--- src/rtl/pipelined_adder_nbit_pkg.sv ---
// Shared types, default sizing and the chunk adder used by every pipeline stage.
package adder_pkg;

    localparam int ADDER_WIDTH = 32;
    localparam int ADDER_CHUNK = 8;
    // Widest chunk chunk_add can handle; CHUNK above this is rejected at elaboration.
    localparam int CHUNK_MAX   = 64;

    typedef struct packed {
        logic                   valid;
        logic                   carry;
        logic [ADDER_WIDTH-1:0] sum;
        logic [ADDER_WIDTH-1:0] a;
        logic [ADDER_WIDTH-1:0] b;
    } stage_t;

    // Operands arrive zero-extended; the caller picks {cout,sum} at its own chunk width.
    function automatic logic [CHUNK_MAX:0] chunk_add(input logic [CHUNK_MAX-1:0] a,
                                                     input logic [CHUNK_MAX-1:0] b,
                                                     input logic                 cin);
        return {1'b0, a} + {1'b0, b} + {{CHUNK_MAX{1'b0}}, cin};
    endfunction

endpackage

--- src/rtl/pipelined_adder_nbit_if.sv ---
// Operand/result valid-ready bus of the chunk-pipelined adder.
// in_sub exists only when ADDER_SUB_EN is defined.
interface pipelined_adder_nbit_if
    import adder_pkg::*;
#(
    parameter int WIDTH = ADDER_WIDTH
);
    logic             in_valid;
    logic             in_ready;
    logic [WIDTH-1:0] in_a;
    logic [WIDTH-1:0] in_b;
    logic             in_cin;
`ifdef ADDER_SUB_EN
    logic             in_sub;
`endif
    logic             out_valid;
    logic             out_ready;
    logic [WIDTH-1:0] out_sum;
    logic             out_cout;

    modport master (
`ifdef ADDER_SUB_EN
        output in_sub,
`endif
        output in_valid, in_a, in_b, in_cin, out_ready,
        input  in_ready, out_valid, out_sum, out_cout
    );

    modport slave (
`ifdef ADDER_SUB_EN
        input  in_sub,
`endif
        input  in_valid, in_a, in_b, in_cin, out_ready,
        output in_ready, out_valid, out_sum, out_cout
    );

endinterface

--- src/rtl/pipelined_adder_nbit_stage.sv ---
// One registered chunk stage: adds chunk IDX with the incoming carry and
// forwards the partial sum and operands; holds everything while stalled.
module adder_stage
    import adder_pkg::*;
#(
    parameter int WIDTH = ADDER_WIDTH,
    parameter int CHUNK = ADDER_CHUNK,
    parameter int IDX   = 0
) (
    input  logic             clk,
    input  logic             rst_n,
    input  logic             prev_valid,
    input  logic             prev_carry,
    input  logic [WIDTH-1:0] prev_sum,
    input  logic [WIDTH-1:0] prev_a,
    input  logic [WIDTH-1:0] prev_b,
    input  logic             next_adv,
    output logic             adv,
    output logic             valid,
    output logic             carry,
    output logic [WIDTH-1:0] sum,
    output logic [WIDTH-1:0] a,
    output logic [WIDTH-1:0] b
);
    localparam int LO = IDX * CHUNK;

    logic [CHUNK:0]   res;
    logic [WIDTH-1:0] sum_d;

    // An empty stage always accepts, so bubbles collapse.
    assign adv = !valid || next_adv;

    always_comb begin
        res   = (CHUNK+1)'(chunk_add(CHUNK_MAX'(prev_a[LO +: CHUNK]),
                                     CHUNK_MAX'(prev_b[LO +: CHUNK]), prev_carry));
        sum_d = prev_sum;
        sum_d[LO +: CHUNK] = res[CHUNK-1:0];
    end

    always_ff @(posedge clk or negedge rst_n) begin
        if (!rst_n) begin
            valid <= 1'b0;
            carry <= 1'b0;
            sum   <= '0;
            a     <= '0;
            b     <= '0;
        end else if (adv) begin
            valid <= prev_valid;
            if (prev_valid) begin
                carry <= res[CHUNK];
                sum   <= sum_d;
                a     <= prev_a;
                b     <= prev_b;
            end
        end
    end

endmodule

--- src/rtl/pipelined_adder_nbit.sv ---
// WIDTH-bit adder split into WIDTH/CHUNK registered chunk stages, one result per clock.
// Define ADDER_SUB_EN to add the in_sub (a - b) mode.
module pipelined_adder_nbit
    import adder_pkg::*;
#(
    parameter int WIDTH = ADDER_WIDTH,
    parameter int CHUNK = ADDER_CHUNK
) (
    input logic                   clk,
    input logic                   rst_n,
    pipelined_adder_nbit_if.slave bus
);
    localparam int NUM_STAGES = WIDTH / CHUNK;

    if ((WIDTH % CHUNK) != 0 || CHUNK > CHUNK_MAX || CHUNK < 1) begin : g_bad_cfg
        $error("pipelined_adder_nbit: WIDTH=%0d must be a multiple of CHUNK=%0d (CHUNK <= %0d)",
               WIDTH, CHUNK, CHUNK_MAX);
    end

    // Element k feeds stage k; element k+1 is stage k's register.
    logic [NUM_STAGES:0]            vld_pipe;
    logic [NUM_STAGES:0]            cry;
    logic [NUM_STAGES:0][WIDTH-1:0] sum;
    logic [NUM_STAGES:0][WIDTH-1:0] opa;
    logic [NUM_STAGES:0][WIDTH-1:0] opb;
    logic                           unused_ops;

`ifdef ADDER_SUB_EN
    // Two's-complement subtract: invert b and force the carry-in.
    assign opb[0] = bus.in_sub ? ~bus.in_b : bus.in_b;
    assign cry[0] = bus.in_sub ? 1'b1 : bus.in_cin;
`else
    assign opb[0] = bus.in_b;
    assign cry[0] = bus.in_cin;
`endif
    assign vld_pipe[0] = bus.in_valid;
    assign opa[0]      = bus.in_a;
    assign sum[0]      = '0;

    for (genvar k = 0; k < NUM_STAGES; k++) begin : g_stage
        logic adv_k;
        logic nxt_adv;

        if (k == NUM_STAGES - 1) begin : g_last
            assign nxt_adv = bus.out_ready;
        end else begin : g_mid
            assign nxt_adv = g_stage[k+1].adv_k;
        end

        adder_stage #(
            .WIDTH(WIDTH),
            .CHUNK(CHUNK),
            .IDX  (k)
        ) u_stage (
            .clk       (clk),
            .rst_n     (rst_n),
            .prev_valid(vld_pipe[k]),
            .prev_carry(cry[k]),
            .prev_sum  (sum[k]),
            .prev_a    (opa[k]),
            .prev_b    (opb[k]),
            .next_adv  (nxt_adv),
            .adv       (adv_k),
            .valid     (vld_pipe[k+1]),
            .carry     (cry[k+1]),
            .sum       (sum[k+1]),
            .a         (opa[k+1]),
            .b         (opb[k+1])
        );
    end

    assign bus.in_ready  = g_stage[0].adv_k & rst_n;
    assign bus.out_valid = vld_pipe[NUM_STAGES];
    assign bus.out_sum   = sum[NUM_STAGES];
    assign bus.out_cout  = cry[NUM_STAGES];

    // Operands leaving the last stage have no consumer.
    assign unused_ops = ^{opa[NUM_STAGES], opb[NUM_STAGES]};

endmodule

--- src/flat_wrapper.sv ---
// flat-port wrapper written by rule: the top's interface ports become plain ports
module pipelined_adder_nbit_flat import adder_pkg::*;
#(
    parameter int WIDTH = ADDER_WIDTH,
    parameter int CHUNK = ADDER_CHUNK
)
  (clk, rst_n, bus_in_valid, bus_in_a, bus_in_b, bus_in_cin, bus_out_ready, bus_in_ready, bus_out_valid, bus_out_sum, bus_out_cout);
  pipelined_adder_nbit_if #(.WIDTH(WIDTH)) bus_i ();
  input logic clk;
  input logic rst_n;
  input wire logic [$bits(bus_i.in_valid)-1:0] bus_in_valid;
  input wire logic [$bits(bus_i.in_a)-1:0] bus_in_a;
  input wire logic [$bits(bus_i.in_b)-1:0] bus_in_b;
  input wire logic [$bits(bus_i.in_cin)-1:0] bus_in_cin;
  input wire logic [$bits(bus_i.out_ready)-1:0] bus_out_ready;
  output wire logic [$bits(bus_i.in_ready)-1:0] bus_in_ready;
  output wire logic [$bits(bus_i.out_valid)-1:0] bus_out_valid;
  output wire logic [$bits(bus_i.out_sum)-1:0] bus_out_sum;
  output wire logic [$bits(bus_i.out_cout)-1:0] bus_out_cout;
  assign bus_i.in_valid = bus_in_valid;
  assign bus_i.in_a = bus_in_a;
  assign bus_i.in_b = bus_in_b;
  assign bus_i.in_cin = bus_in_cin;
  assign bus_i.out_ready = bus_out_ready;
  assign bus_in_ready = bus_i.in_ready;
  assign bus_out_valid = bus_i.out_valid;
  assign bus_out_sum = bus_i.out_sum;
  assign bus_out_cout = bus_i.out_cout;
  pipelined_adder_nbit #(.WIDTH(WIDTH), .CHUNK(CHUNK)) u_core (.clk(clk), .rst_n(rst_n), .bus(bus_i));
endmodule
--- config.mk ---
export PLATFORM = ihp-sg13g2
export DESIGN_NAME = pipelined_adder_nbit_flat
export DESIGN_NICKNAME = d
export VERILOG_FILES = /design/src/rtl/pipelined_adder_nbit_pkg.sv /design/src/rtl/pipelined_adder_nbit_if.sv /design/src/rtl/pipelined_adder_nbit_stage.sv /design/src/rtl/pipelined_adder_nbit.sv /design/src/flat_wrapper.sv
export SDC_FILE = /design/constraint.sdc
export NUM_CORES = 1
export LEC_CHECK = 0
export ABC_AREA = 0
export BUFFER_PORTS_ARGS = -buffer_cell sg13g2_buf_2
export CAP_MARGIN = 0
export CORE_UTILIZATION = 63
export DETAILED_ROUTE_END_ITERATION = 7
export PLACE_DENSITY = 0.83
export SYNTH_ARGS = -nofsm -noshare
export SYNTH_HDL_FRONTEND = slang
export SYNTH_HIERARCHICAL = 1
export SYNTH_SLANG_ARGS = --single-unit
--- constraint.sdc ---
create_clock -name clk -period 1.55 [get_ports clk]
set_input_delay 0.2325 -clock clk [delete_from_list [all_inputs] [get_ports clk]]
set_output_delay 0.2325 -clock clk [all_outputs]
set_load 0.005 [all_outputs]
# Word level (Yosys, flattened, before mapping)
# Index checks and enable logic that the tools add are counted.
[word_totals] reg_bits=280 input_bits=69 output_inout_bits=35 wordCells=39
[classes] n_addsub=8 n_bitwise=1 reduce_logical=12
[ops] cell="$add A8 B8 Y9" n=4
[ops] cell="$add A9 B1 Y9" n=4
[ops] cell="$reduce_and A2 Y1" n=4
[ops] cell="$logic_not A1 Y1" n=4
[ops] cell="$logic_or A1 B1 Y1" n=4
[ops] cell="$and A1 B1 Y1" n=1

# Longest topological paths before layout
# Gate-level depths: netlist (run 1).
[logic_depth] word_depth=6 ltp_mapped=10 mapped_depth_nobuf=9

# Hierarchy
# The synthesis (run 1) kept the hierarchy.
[by_module_without_submodules] mod="adder_stage (u_core.g_stage[0].u_stage ...)" instances=2 cells_per_inst=292 area_per_inst_um2=7471.6 seq_area_each_um2=4800.9
[by_module_without_submodules] mod="adder_stage (u_core.g_stage[3].u_stage)" instances=1 cells_per_inst=288 area_per_inst_um2=7460.7 seq_area_each_um2=4800.9
[by_module_without_submodules] mod="adder_stage (u_core.g_stage[2].u_stage)" instances=1 cells_per_inst=290 area_per_inst_um2=7442.6 seq_area_each_um2=4800.9
[by_module_without_submodules] mod="pipelined_adder_nbit" instances=1 cells_per_inst=2 area_per_inst_um2=16.3 seq_area_each_um2=0.0

# Least setup slack after synthesis (run 1)
# OpenSTA, ideal clock, no wires.
[synth_path] path_type="in2reg" start="input bus_out_ready" end="register u_core.g_stage[0].u_stage.a[0]" setup_ns=0.122 arrival_time_ns=1.224 t_required_ns=1.428 path_slack_ns=0.204 stages=8 path_buffers=2 path_cell_list="nand2b_1 nand2b_1 nand2b_1 nand2b_1 nand2_1 buf_2 buf_2 mux2_1"
[synth_via] elab_chain_len=5
[synth_lines] item="start, declared" line="flat_wrapper.sv:15" text="input wire logic [$bits(bus_i.out_ready)-1:0] bus_out_ready;"
[synth_lines] item="$logic_or A1 B1 Y1 (2 in a row)" line="pipelined_adder_nbit_stage.sv:31" text="assign adv = !valid || next_adv;"
[synth_lines] item="named net u_core.g_stage[1].nxt_adv" line="pipelined_adder_nbit.sv:42" text="logic nxt_adv;"
[synth_lines] item="$logic_or A1 B1 Y1" line="pipelined_adder_nbit_stage.sv:31"
[synth_lines] item="named net u_core.g_stage[0].nxt_adv" line="pipelined_adder_nbit.sv:42"
[synth_lines] item="$logic_or A1 B1 Y1" line="pipelined_adder_nbit_stage.sv:31"
[synth_lines] item="named net u_core.g_stage[0].adv_k" line="pipelined_adder_nbit.sv:41" text="logic adv_k;"
[synth_lines] item="$reduce_and A2 Y1 (no line)"
[synth_lines] item="end signal, assigned" line="pipelined_adder_nbit_stage.sv:52" text="a <= prev_a;"
[synth_lines] item="end, declared" line="pipelined_adder_nbit_stage.sv:22" text="output logic [WIDTH-1:0] a,"
# The timed path passes the listed nets, and every way through them passes these cells.
# A chain may end at the register's enable or synchronous reset.

# Worst setup path after layout (run 1)
[layout_path] start="register u_core.g_stage[3].u_stage.valid" end="output bus_in_ready"
[layout_via] elab_chain_len=6
[layout_lines] item="start, declared" line="pipelined_adder_nbit_stage.sv:19" text="output logic valid,"
[layout_lines] item="start signal, assigned" line="pipelined_adder_nbit_stage.sv:48" text="valid <= prev_valid;"
[layout_lines] item="$logic_not A1 Y1" line="pipelined_adder_nbit_stage.sv:31"
[layout_lines] item="$logic_or A1 B1 Y1" line="pipelined_adder_nbit_stage.sv:31"
[layout_lines] item="named net u_core.g_stage[2].nxt_adv" line="pipelined_adder_nbit.sv:42"
[layout_lines] item="$logic_or A1 B1 Y1" line="pipelined_adder_nbit_stage.sv:31"
[layout_lines] item="named net u_core.g_stage[1].nxt_adv" line="pipelined_adder_nbit.sv:42"
[layout_lines] item="$logic_or A1 B1 Y1" line="pipelined_adder_nbit_stage.sv:31"
[layout_lines] item="named net u_core.g_stage[0].nxt_adv" line="pipelined_adder_nbit.sv:42"
[layout_lines] item="$logic_or A1 B1 Y1" line="pipelined_adder_nbit_stage.sv:31"
[layout_lines] item="named net u_core.g_stage[0].adv_k" line="pipelined_adder_nbit.sv:41"
[layout_lines] item="$and A1 B1 Y1" line="pipelined_adder_nbit.sv:72" text="assign bus.in_ready = g_stage[0].adv_k & rst_n;"
[layout_lines] item="end, declared" line="flat_wrapper.sv:16" text="output wire logic [$bits(bus_i.in_ready)-1:0] bus_in_ready;"
# The timed path passes the listed nets, and every way through them passes these cells.

==> reports/results.ini, run 1 <==
[sta]
setup_tns_ns=0
finalHoldViolCount=0
fin_crit_sh_pct=95.3
drv_fanout=1
finalHoldWorstSlack_ns=0.0457
fin_skew_ns=0.00485
layout_min_cycle_time_ns=1.48
rsz0062_at_grt=yes
worst_pin_slew_ns=0.262
slew_headroom_pct=89.5
setup_violations=0
slew_violations=0
fmax_mhz=677
timing.final.ws_setup_ns=0.0726

[worst_setup_path]
r2r_slack_ns=0.16
path_cells=nand2b_1 -> nand2b_1 -> nand2b_2 -> nand2b_1 -> buf_2 -> and2_1 -> buf_2
worstPathRequired_ns=1.32
crit_path_start_kind=flip-flop
worst_setup_path_end_kind=output port
crit_arrival_ns=1.24
timing.rr.end=u_core/g_stage[0].u_stage/sum[2]
crit_type=reg -> out
cpMaxStageDelayCell=dfrbpq_1
path_buf_inv=2
rr_worst_depth=11
timing.rr.start=u_core/g_stage[3].u_stage/valid
slowest_delay_ns=0.18
cpLargestDelayFamily=simple AND/OR/NAND/NOR gates
cp_common_cell=nand2b_1
critPathMaxFanout=4

[pwr]
switchingPower_w=0.00362
comb_power_share_pct=18.7
ir_drop_uv=12100
p_int_w=0.0133
p_sw_share_pct=21.4
p_leak_nw=532
pwr-share-clk_pct=26.8
p_seq_share_pct=54.5
power_density_mw_per_mm2=918

[final_layout]
fin_cells=921
final_common_cell=dfrbpq_1
layout.nets=984
drive_gt1_share_pct=21.3
fillers=947
final_cell_mix=dfrbpq_1 (184), mux2_1 (149), buf_2 (119), buf_1 (57), nor2_1 (49)
syn_to_final_growth_pct=16.9
n_antenna_cell=0
seqCellArea_mm2=0.00901
final_core_util_pct=75.5
multi_input_area_mm2=0.00623

[place]
pre_cts_slack_ns=0.0925
routabilityCongestion=0.557
io_buffers=103
place_inst=859
dp_hpwl_mm=19.8

[floorplan]
die_w_um=193
die_y_um=193
initial_core_util_pct=64.6
core_mm2=0.0245
dieArea_mm2=0.0374
rows=41
n_tap_cell=0
io_pins=104

[clock_tree]
numCtsBuffers=49
cts_hold_buf=0
clockBufferDepth=3
clkSinkCount=184
clk_pin_slew_worst_paths_ns=0.03
clock_latency_ns=0.37
cts_tree=done
h-tree-depth=5
clockRootBuffer=buf_8

[hold_path]
hold-path-endpoint=u_core/g_stage[0].u_stage/a[18]
hold_start=bus_in_a[18]
hold_path_depth=2
worstHoldPathType=in -> reg

[detailed_routing]
drt_pass1_iterations=4
routedWlPerCell_um=28.5
ant_nets=0
vias_per_cell=6.48
wl_mm=26.3
drc=0
vias=5969
drtIter0Drc=415

[job]
max_cap_violations=0

[logic_synthesis]
synth_warnings=8
post_synth_inst_count=726
synthesis.nets=795
avgSynthCellArea_um2=21.8
netlist_area_mm2=0.0158

[grt]
antenna_found_initial=0
grt_pass1_vias=6013
grt_pass1_wl_mm=40.7
overflow=0
grt_max_degree=17
track_usage_pct=9.40

[outcome]
status=complete, but fails checks
violations=max-fanout violations

worst max path at each step:
stage	from	end	slack (ns)	cells past startpoint
floorplan	bus_out_ready	u_core/g_stage[0].u_stage/a[10]	0.23	9
global route	u_core/g_stage[3].u_stage/valid	bus_in_ready	-0.04	7
detailed placement	bus_out_ready	u_core/g_stage[0].u_stage/sum[3]	0.09	10
CTS	u_core/g_stage[3].u_stage/valid	bus_in_ready	0.01	7
global placement	bus_out_ready	u_core/g_stage[0].u_stage/b[20]	0.13	10
finish	u_core/g_stage[3].u_stage/valid	bus_in_ready	0.07	7
final cells by class:
| class | count | share of cell area (%) |
|---|---|---|
| clock inverter | 8 | 0.236 |
| timing repair buffer | 183 | 8.88 |
| sequential | 184 | 48.8 |
| multi-input combinational | 489 | 33.7 |
| clock buffer | 49 | 8.14 |
| inverter | 8 | 0.236 |
power by group through the flow:
stage          clock network, W  logic [W]  registers [W]
2_1_floorplan                 0    0.00230        0.00906
3_5_place_dp                  0    0.00314        0.00931
5_1_grt                 0.00479    0.00348        0.00940
4_1_cts                 0.00459    0.00317        0.00927
3_3_place_gp                  0    0.00300        0.00923
6_report                0.00454    0.00317        0.00925
worst register-to-register path: cells and delay by family (launching register included):
family / cells / stage delay [ns]
AO/OA/AOI/OAI: 1 / 0.04
buffers and inverters: 4 / 0.43
AND/OR/NAND/NOR: 6 / 0.62
flip-flops: 1 / 0.18
flip-flops by register name, summed over array words and instances (netlist names):
name / count
u_core/g_stage.u_stage/sum: 80
u_core/g_stage.u_stage/b: 48
u_core/g_stage.u_stage/valid: 4
u_core/g_stage.u_stage/carry: 4
u_core/g_stage.u_stage/a: 48
through the flow:
step	power, W	instance area, µm²
3_3_place_gp	0.0122	16900
3_5_place_dp	0.0124	16900
6_report	0.0170	18500
2_1_floorplan	0.0114	15800
5_1_grt	0.0177	18500
4_1_cts	0.0170	18400
what timing repair did:
action	4_1_cts	5_1_grt
setup buffers	0	5
setup endpoints to repair	0	1
resized for setup	0	1
metal layers:
metal	global-route usage (%)	vias to the layer above	wire (µm)	share of wire, %
Metal1	-	3067	-	-
Metal2	24.2	2780	14400	55
Metal3	14.4	122	11200	43
Metal4	0.0476	0	621	2.4
Metal5	0	-	0	0
No activity file was read; power rests on OpenSTA's default activity.
==> run 2: changes to the inputs <==
- CORE_UTILIZATION: 63 -> 40
- PLACE_DENSITY: 0.83 -> default
==> run 2 against run 1 <==
  * The run still ends with max-fanout violations unresolved
  * Combinational power fell by 4%
  * First-iteration DRC count fell by 61%
  * Wire length fell by 6.7%
  * Critical path depth fell by 1
  * Global-route usage fell by 3.3 points
  * Die area rose by 46%
  * Register-to-register slack improved by 0.05 ns
  * Final area barely moved
  * Clock skew fell by 0.0014 ns
  * Via count fell by 7.0%
  * Worst hold slack improved by 0.0040 ns
  * Sequential power barely moved
==> reports/results.ini, run 2 (same netlist as run 1, synthesis figures left out) <==
[sta]
drv_fanout=1  ; unchanged
rsz0062_at_grt=no
setup_tns_ns=0  ; unchanged
setup_violations=0  ; unchanged
fin_skew_ns=0.00343  ; -0.00141 ns
fmax_mhz=709  ; +4.7%
slew_headroom_pct=90.4  ; +0.82 points
fin_crit_sh_pct=91.0  ; -4.3 points
layout_min_cycle_time_ns=1.41  ; -0.0670 ns
finalHoldViolCount=0  ; unchanged
slew_violations=0  ; unchanged
worst_pin_slew_ns=0.241  ; -0.0207 ns
finalHoldWorstSlack_ns=0.0497  ; +0.00398 ns

[final_layout]
final_cell_mix=dfrbpq_1 (183), mux2_1 (149), buf_2 (127), buf_1 (53), nor2_1 (49)
top_register=u_core/g_stage.u_stage/sum
final_common_cell=dfrbpq_1
multi_input_area_mm2=0.00623  ; unchanged
fillers=2170  ; +130%
drive_gt1_share_pct=21.9  ; +0.63 points
reg_top3=u_core/g_stage.u_stage/sum (80), u_core/g_stage.u_stage/a (48), u_core/g_stage.u_stage/b (48)
seqCellArea_mm2=0.00902  ; about the same
syn_to_final_growth_pct=16.8  ; about the same
largest_reg_flops=80  ; unchanged
layout.nets=985  ; +0.10%
fin_cells=922  ; +0.11%
n_antenna_cell=0  ; unchanged

[detailed_routing]
vias_per_cell=6.02  ; -7.1%
drtIter0Drc=161  ; -61%
wl_mm=24.5  ; -6.7%
ant_nets=0  ; unchanged
route.metal3.wl_mm=11.1  ; -1.1%
drc=0  ; unchanged
dr_wl_metal4_um=77  ; -88%
vias=5549  ; -7.0%
wl_metal2_mm=13.3  ; -7.6%
routedWlPerCell_um=26.6  ; -6.8%
drt_pass1_iterations=5  ; +1

[worst_setup_path]
crit_path_start_kind=flip-flop
critPathMaxFanout=4  ; unchanged
worstPathRequired_ns=1.32  ; about the same
crit_type=reg -> out
crit_arrival_ns=1.18  ; -0.06 ns
worst_setup_path_end_kind=output port

[grt]
grt_max_degree=17  ; unchanged
track_usage_pct=6.06  ; -3.3 points
top_usage_layer=Metal2
grt_pass1_wl_mm=39.0  ; -4.2%
grt_use_metal4_pct=0  ; -0.048 points
grtUsagemetal3_pct=10.1  ; -4.3 points
antenna_found_initial=0  ; unchanged
overflow=0  ; unchanged
grt.metal2_usage_pct=14.6  ; -9.6 points
grt_pass1_vias=5930  ; -1.4%

[floorplan]
rows=52  ; +27%
die_w_um=234  ; +21%
io_pins=104  ; unchanged
n_tap_cell=0  ; unchanged
initial_core_util_pct=40.5  ; -24 points
core_mm2=0.0390  ; +59%
die_y_um=234  ; +21%
dieArea_mm2=0.0546  ; +46%

[place]
dp_hpwl_mm=18.6  ; -5.7%
routabilityCongestion=0.502  ; -9.7%
io_buffers=103  ; unchanged
place_inst=863  ; +0.47%

[clock_tree]
numCtsBuffers=49  ; unchanged
clk_pin_slew_worst_paths_ns=0.03  ; about the same
h-tree-depth=5  ; unchanged
clockBufferDepth=3  ; unchanged
cts_hold_buf=0  ; unchanged
clock_latency_ns=0.37  ; about the same
cts_tree=done
clockRootBuffer=buf_8
clkSinkCount=184  ; unchanged

[pwr]
finalPower_w=0.0168  ; -0.96%
power_density_mw_per_mm2=910  ; -0.87%
ir_drop_uv=11700  ; -2.8%
p_leak_nw=1420  ; +170%

[outcome]
status=complete, but fails checks
violations=max-fanout violations

[job]
max_cap_violations=0  ; unchanged

[hold_path]
worstHoldPathType=in -> reg

## run 2: cell count changes in the layout (fill, tap and decap cells not counted), sizes merged
cell  delta
buf      +1
## run 2: critical path, cell delays in order, from the launching register on
cell and delay, ns:
dfrbpq_2 0.19, nand2b_1 0.08, nand2b_1 0.11, nand2b_1 0.11
nand2b_2 0.14, and2_1 0.10, buf_2 0.08
## run 2: final timing paths
kind / startpoint / to / slack (ns) / cells past startpoint
min in group asynchronous: rst_n / u_core/g_stage[0].u_stage/a[12] / 0.26 / 2
max in group asynchronous: rst_n / u_core/g_stage[3].u_stage/sum[7] / 0.91 / 3
worst min-delay path: bus_in_a[13] / u_core/g_stage[0].u_stage/a[13] / 0.05 / 2
worst max-delay path: u_core/g_stage[3].u_stage/valid / bus_in_ready / 0.14 / 6
worst min register to register: u_core/g_stage[3].u_stage/sum[24] / u_core/g_stage[3].u_stage/sum[24] / 0.28 / 2
worst max register to register: u_core/g_stage[3].u_stage/valid / u_core/g_stage[0].u_stage/b[19] / 0.21 / 8
## run 2: area by class of cell
class / instances / share of cell area (%)
multi-input cells: 489 / 33.8
clock inverters: 8 / 0.236
inverters: 8 / 0.236
repair buffers: 184 / 8.79
flip-flops and latches: 184 / 48.8
clock buffers: 49 / 8.15
## run 2: where the power goes
part           switching (W)  total (W)  internal [W]
Sequential          0.000754    0.00923       0.00847
Clock                0.00146    0.00454       0.00308
Combinational        0.00125    0.00303       0.00178
Total                0.00347     0.0168        0.0133
## run 2: per-layer routing
metal / vias to the layer above / part of all wire, %
Metal1: 3068 / -
Metal5: - / 0
Metal2: 2446 / 54
Metal4: 0 / 0.31
Metal3: 35 / 45
## run 2: repair_timing
item	4_1_cts	5_1_grt
setup buffers	1	2
gates resized for setup	0	2
setup endpoints to repair	1	1
## run 2: per-stage QoR
| step | utilization (%) | instance area (µm²) | setup WS [ns] |
|---|---|---|---|
| 4_1_cts | 47.3 | 18400 | 0.0123 |
| 3_3_place_gp | 43.3 | 16900 | 0.0925 |
| 3_5_place_dp | 43.3 | 16900 | 0.0600 |
| 2_1_floorplan | - | 15800 | 0.228 |
| 5_1_grt | 47.4 | 18500 | 0.0135 |
| 6_report | 47.4 | 18500 | 0.140 |
==> run 3: changes to the inputs <==
- ABC_AREA: 0 -> 1
==> run 3 against run 2 <==
  * Worst setup slack got worse by 0.053 ns
  * Non-clock buffer count rose by 15
  * Critical path type unchanged
  * The run still ends with max-fanout violations unresolved
  * Flip-flop and latch count did not move
  * Utilization rose by 2.1 points
  * Largest power group unchanged
  * Final cell count fell by 7.3%
  * Clock skew rose by 0.012 ns
  * Synthesized cell count fell by 13%
  * Clock power barely moved
  * Highest routed layer unchanged
  * Via count fell by 13%
  * Wire length fell by 6.2%
  * Die area fell by 6.7%
==> reports/results.ini, run 3 <==
[worst_setup_path]
crit_path_start_kind=flip-flop
cpLargestDelayFamily=simple AND/OR/NAND/NOR gates
timing.rr.end=u_core/g_stage[0].u_stage/sum[4]
crit_arrival_ns=1.23  ; +0.05 ns
timing.rr.start=u_core/g_stage[3].u_stage/valid
cpMaxStageDelayCell=dfrbpq_2
rr_worst_depth=10  ; +2
worst_setup_path_end_kind=output port
path_cells=nand2b_1 -> nand2b_2 -> nand2b_1 -> nand2b_1 -> buf_2 -> nand2_2 -> inv_4 -> buf_8
critPathMaxFanout=3  ; -1
cp_common_cell=nand2b_1
worstPathRequired_ns=1.32  ; about the same
critical_path_depth=8  ; +2
slowest_delay_ns=0.19  ; about the same
path_buf_inv=3  ; +2
r2r_slack_ns=0.12  ; -0.09 ns
crit_type=reg -> out

[floorplan]
die_y_um=226  ; -3.4%
io_pins=104  ; unchanged
rows=50  ; -3.8%
initial_core_util_pct=40.5  ; -0.043 points
core_mm2=0.0359  ; -7.8%
die_w_um=226  ; -3.4%
dieArea_mm2=0.0510  ; -6.7%
n_tap_cell=0  ; unchanged

[sta]
worst_pin_slew_ns=0.269  ; +0.0274 ns
finalHoldWorstSlack_ns=0.0542  ; +0.00452 ns
fin_crit_sh_pct=94.4  ; +3.4 points
timing.final.ws_setup_ns=0.0869  ; -0.0526 ns
fmax_mhz=683  ; -3.6%
setup_violations=0  ; unchanged
slew_violations=0  ; unchanged
slew_headroom_pct=89.3  ; -1.1 points
drv_fanout=1  ; unchanged
finalHoldViolCount=0  ; unchanged
layout_min_cycle_time_ns=1.46  ; +0.0526 ns
fin_skew_ns=0.0158  ; +0.0124 ns
rsz0062_at_grt=yes

[hold_path]
hold_path_depth=2  ; unchanged
worstHoldPathType=in -> reg
hold-path-endpoint=u_core/g_stage[0].u_stage/b[21]
hold_start=bus_in_b[21]

[logic_synthesis]
avgSynthCellArea_um2=23.0  ; +5.8%
post_synth_inst_count=632  ; -13%
synthesis.nets=701  ; -12%
synth_warnings=8  ; unchanged
netlist_area_mm2=0.0146  ; -7.9%

[grt]
track_usage_pct=6.12  ; +0.062 points
grt_max_degree=17  ; unchanged
grt_pass1_wl_mm=36.3  ; -6.9%
antenna_found_initial=0  ; unchanged
grt_pass1_vias=5430  ; -8.4%
overflow=0  ; unchanged

[detailed_routing]
wl_metal2_mm=12.5  ; -6.1%
dr_wl_metal4_um=136  ; +77%
vias_per_cell=5.68  ; -5.7%
route.metal3.wl_mm=10.3  ; -6.8%
drt_pass1_iterations=4  ; -1
drc=0  ; unchanged
routedWlPerCell_um=26.9  ; +1.2%
wl_mm=23.0  ; -6.2%
vias=4853  ; -13%
drtIter0Drc=195  ; +21%
ant_nets=0  ; unchanged

[place]
place_inst=779  ; -9.7%
routabilityCongestion=0.520  ; +3.4%
dp_hpwl_mm=18.0  ; -3.2%
io_buffers=103  ; unchanged
pre_cts_slack_ns=-0.0259  ; -0.0859 ns

[clock_tree]
clkSinkCount=184  ; unchanged
clockRootBuffer=buf_8
h-tree-depth=5  ; unchanged
cts_tree=done
clockBufferDepth=3  ; unchanged
clk_pin_slew_worst_paths_ns=0.03  ; about the same
numCtsBuffers=49  ; unchanged
clock_latency_ns=0.38  ; about the same

[pwr]
pwr-share-clk_pct=25.2  ; -1.8 points
p_sw_share_pct=21.3  ; +0.67 points
switchingPower_w=0.00381  ; +9.8%
comb_power_share_pct=21.8  ; +3.7 points
p_seq_share_pct=53.0  ; -1.9 points
p_int_w=0.0140  ; +5.4%
finalPower_w=0.0179  ; +6.3%
power_density_mw_per_mm2=1010  ; +11%
ir_drop_uv=12800  ; +9.0%
p_leak_nw=1280  ; -9.7%

[final_layout]
fillers=1950  ; -10%
syn_to_final_growth_pct=22.0
n_antenna_cell=0  ; unchanged
fin_cells=855  ; -7.3%
final_common_cell=dfrbpq_1
layout.nets=918  ; -6.8%
reg_top3=u_core/g_stage.u_stage/sum (80), u_core/g_stage.u_stage/a (48), u_core/g_stage.u_stage/b (48)
final_cell_mix=dfrbpq_1 (183), mux2_1 (144), buf_2 (114), buf_1 (59), nand2_1 (58)
largest_reg_flops=80  ; unchanged
top_register=u_core/g_stage.u_stage/sum
drive_gt1_share_pct=27.5  ; +5.6 points

[outcome]
violations=max-fanout violations
status=complete, but fails checks

[job]
max_cap_violations=0  ; unchanged

[run 3: per-layer routing]
layer   vias to the layer above  part of all wire, %  global-route usage, %
Metal1                     2695                    -                      -
Metal2                     2133                   54                   14.9
Metal3                       25                   45                   10.1
Metal4                        0                 0.59                      0
Metal5                        -                    0                      0
[run 3: per-stage QoR]
stage	instance area, µm²	TNS, ns	utilization (%)
final	17800	0	49.4
after detailed placement	15900	-0.0676	44.3
after global routing	17800	-0.291	49.4
after CTS	17500	0	48.6
after global placement	15900	0	44.3
after floorplan	14600	0	-
[run 3: repair_timing]
item	4_1_cts	5_1_grt
gates resized for setup	0	5
setup buffers	1	4
hold buffers	0	14
hold endpoints to repair	0	14
setup endpoints to repair	1	7
[run 3: layout make-up]
| type | count | area [µm²] | area share (%) |
|---|---|---|---|
| sequential | 184 | 9020 | 50.8 |
| multi-input combinational | 401 | 5160 | 29.1 |
| clock buffer | 49 | 1500 | 8.47 |
| clock inverter | 8 | 43.5 | 0.245 |
| timing repair buffer | 199 | 1930 | 10.9 |
| inverter | 14 | 105 | 0.593 |
[run 3: worst reg2reg max path, stage by stage (launching register included)]
cell and delay (ns):
dfrbpq_2 0.19, nand2b_1 0.08, nand2b_2 0.13, nand2b_1 0.11, nand2b_1 0.12, nand2_1 0.18
buf_2 0.19, inv_4 0.05, buf_1 0.12, nor2_1 0.10, a21oi_1 0.05
[run 3: worst max path at each step]
stage,from,endpoint
6_report,u_core/g_stage[3].u_stage/valid,bus_in_ready
3_5_place_dp,bus_out_ready,u_core/g_stage[0].u_stage/sum[5]
2_1_floorplan,bus_out_ready,u_core/g_stage[0].u_stage/b[8]
4_1_cts,u_core/g_stage[3].u_stage/valid,bus_in_ready
3_3_place_gp,bus_out_ready,u_core/g_stage[0].u_stage/sum[3]
5_1_grt,u_core/g_stage[3].u_stage/valid,u_core/g_stage[0].u_stage/sum[5]
[run 3: power by group through the flow]
| stage | registers [W] | logic, W | clock network [W] |
|---|---|---|---|
| finish | 0.00947 | 0.00388 | 0.00451 |
| floorplan | 0.00930 | 0.00286 | 0 |
| CTS | 0.00951 | 0.00391 | 0.00458 |
| global placement | 0.00950 | 0.00381 | 0 |
| detailed placement | 0.00955 | 0.00389 | 0 |
| global route | 0.00964 | 0.00428 | 0.00478 |
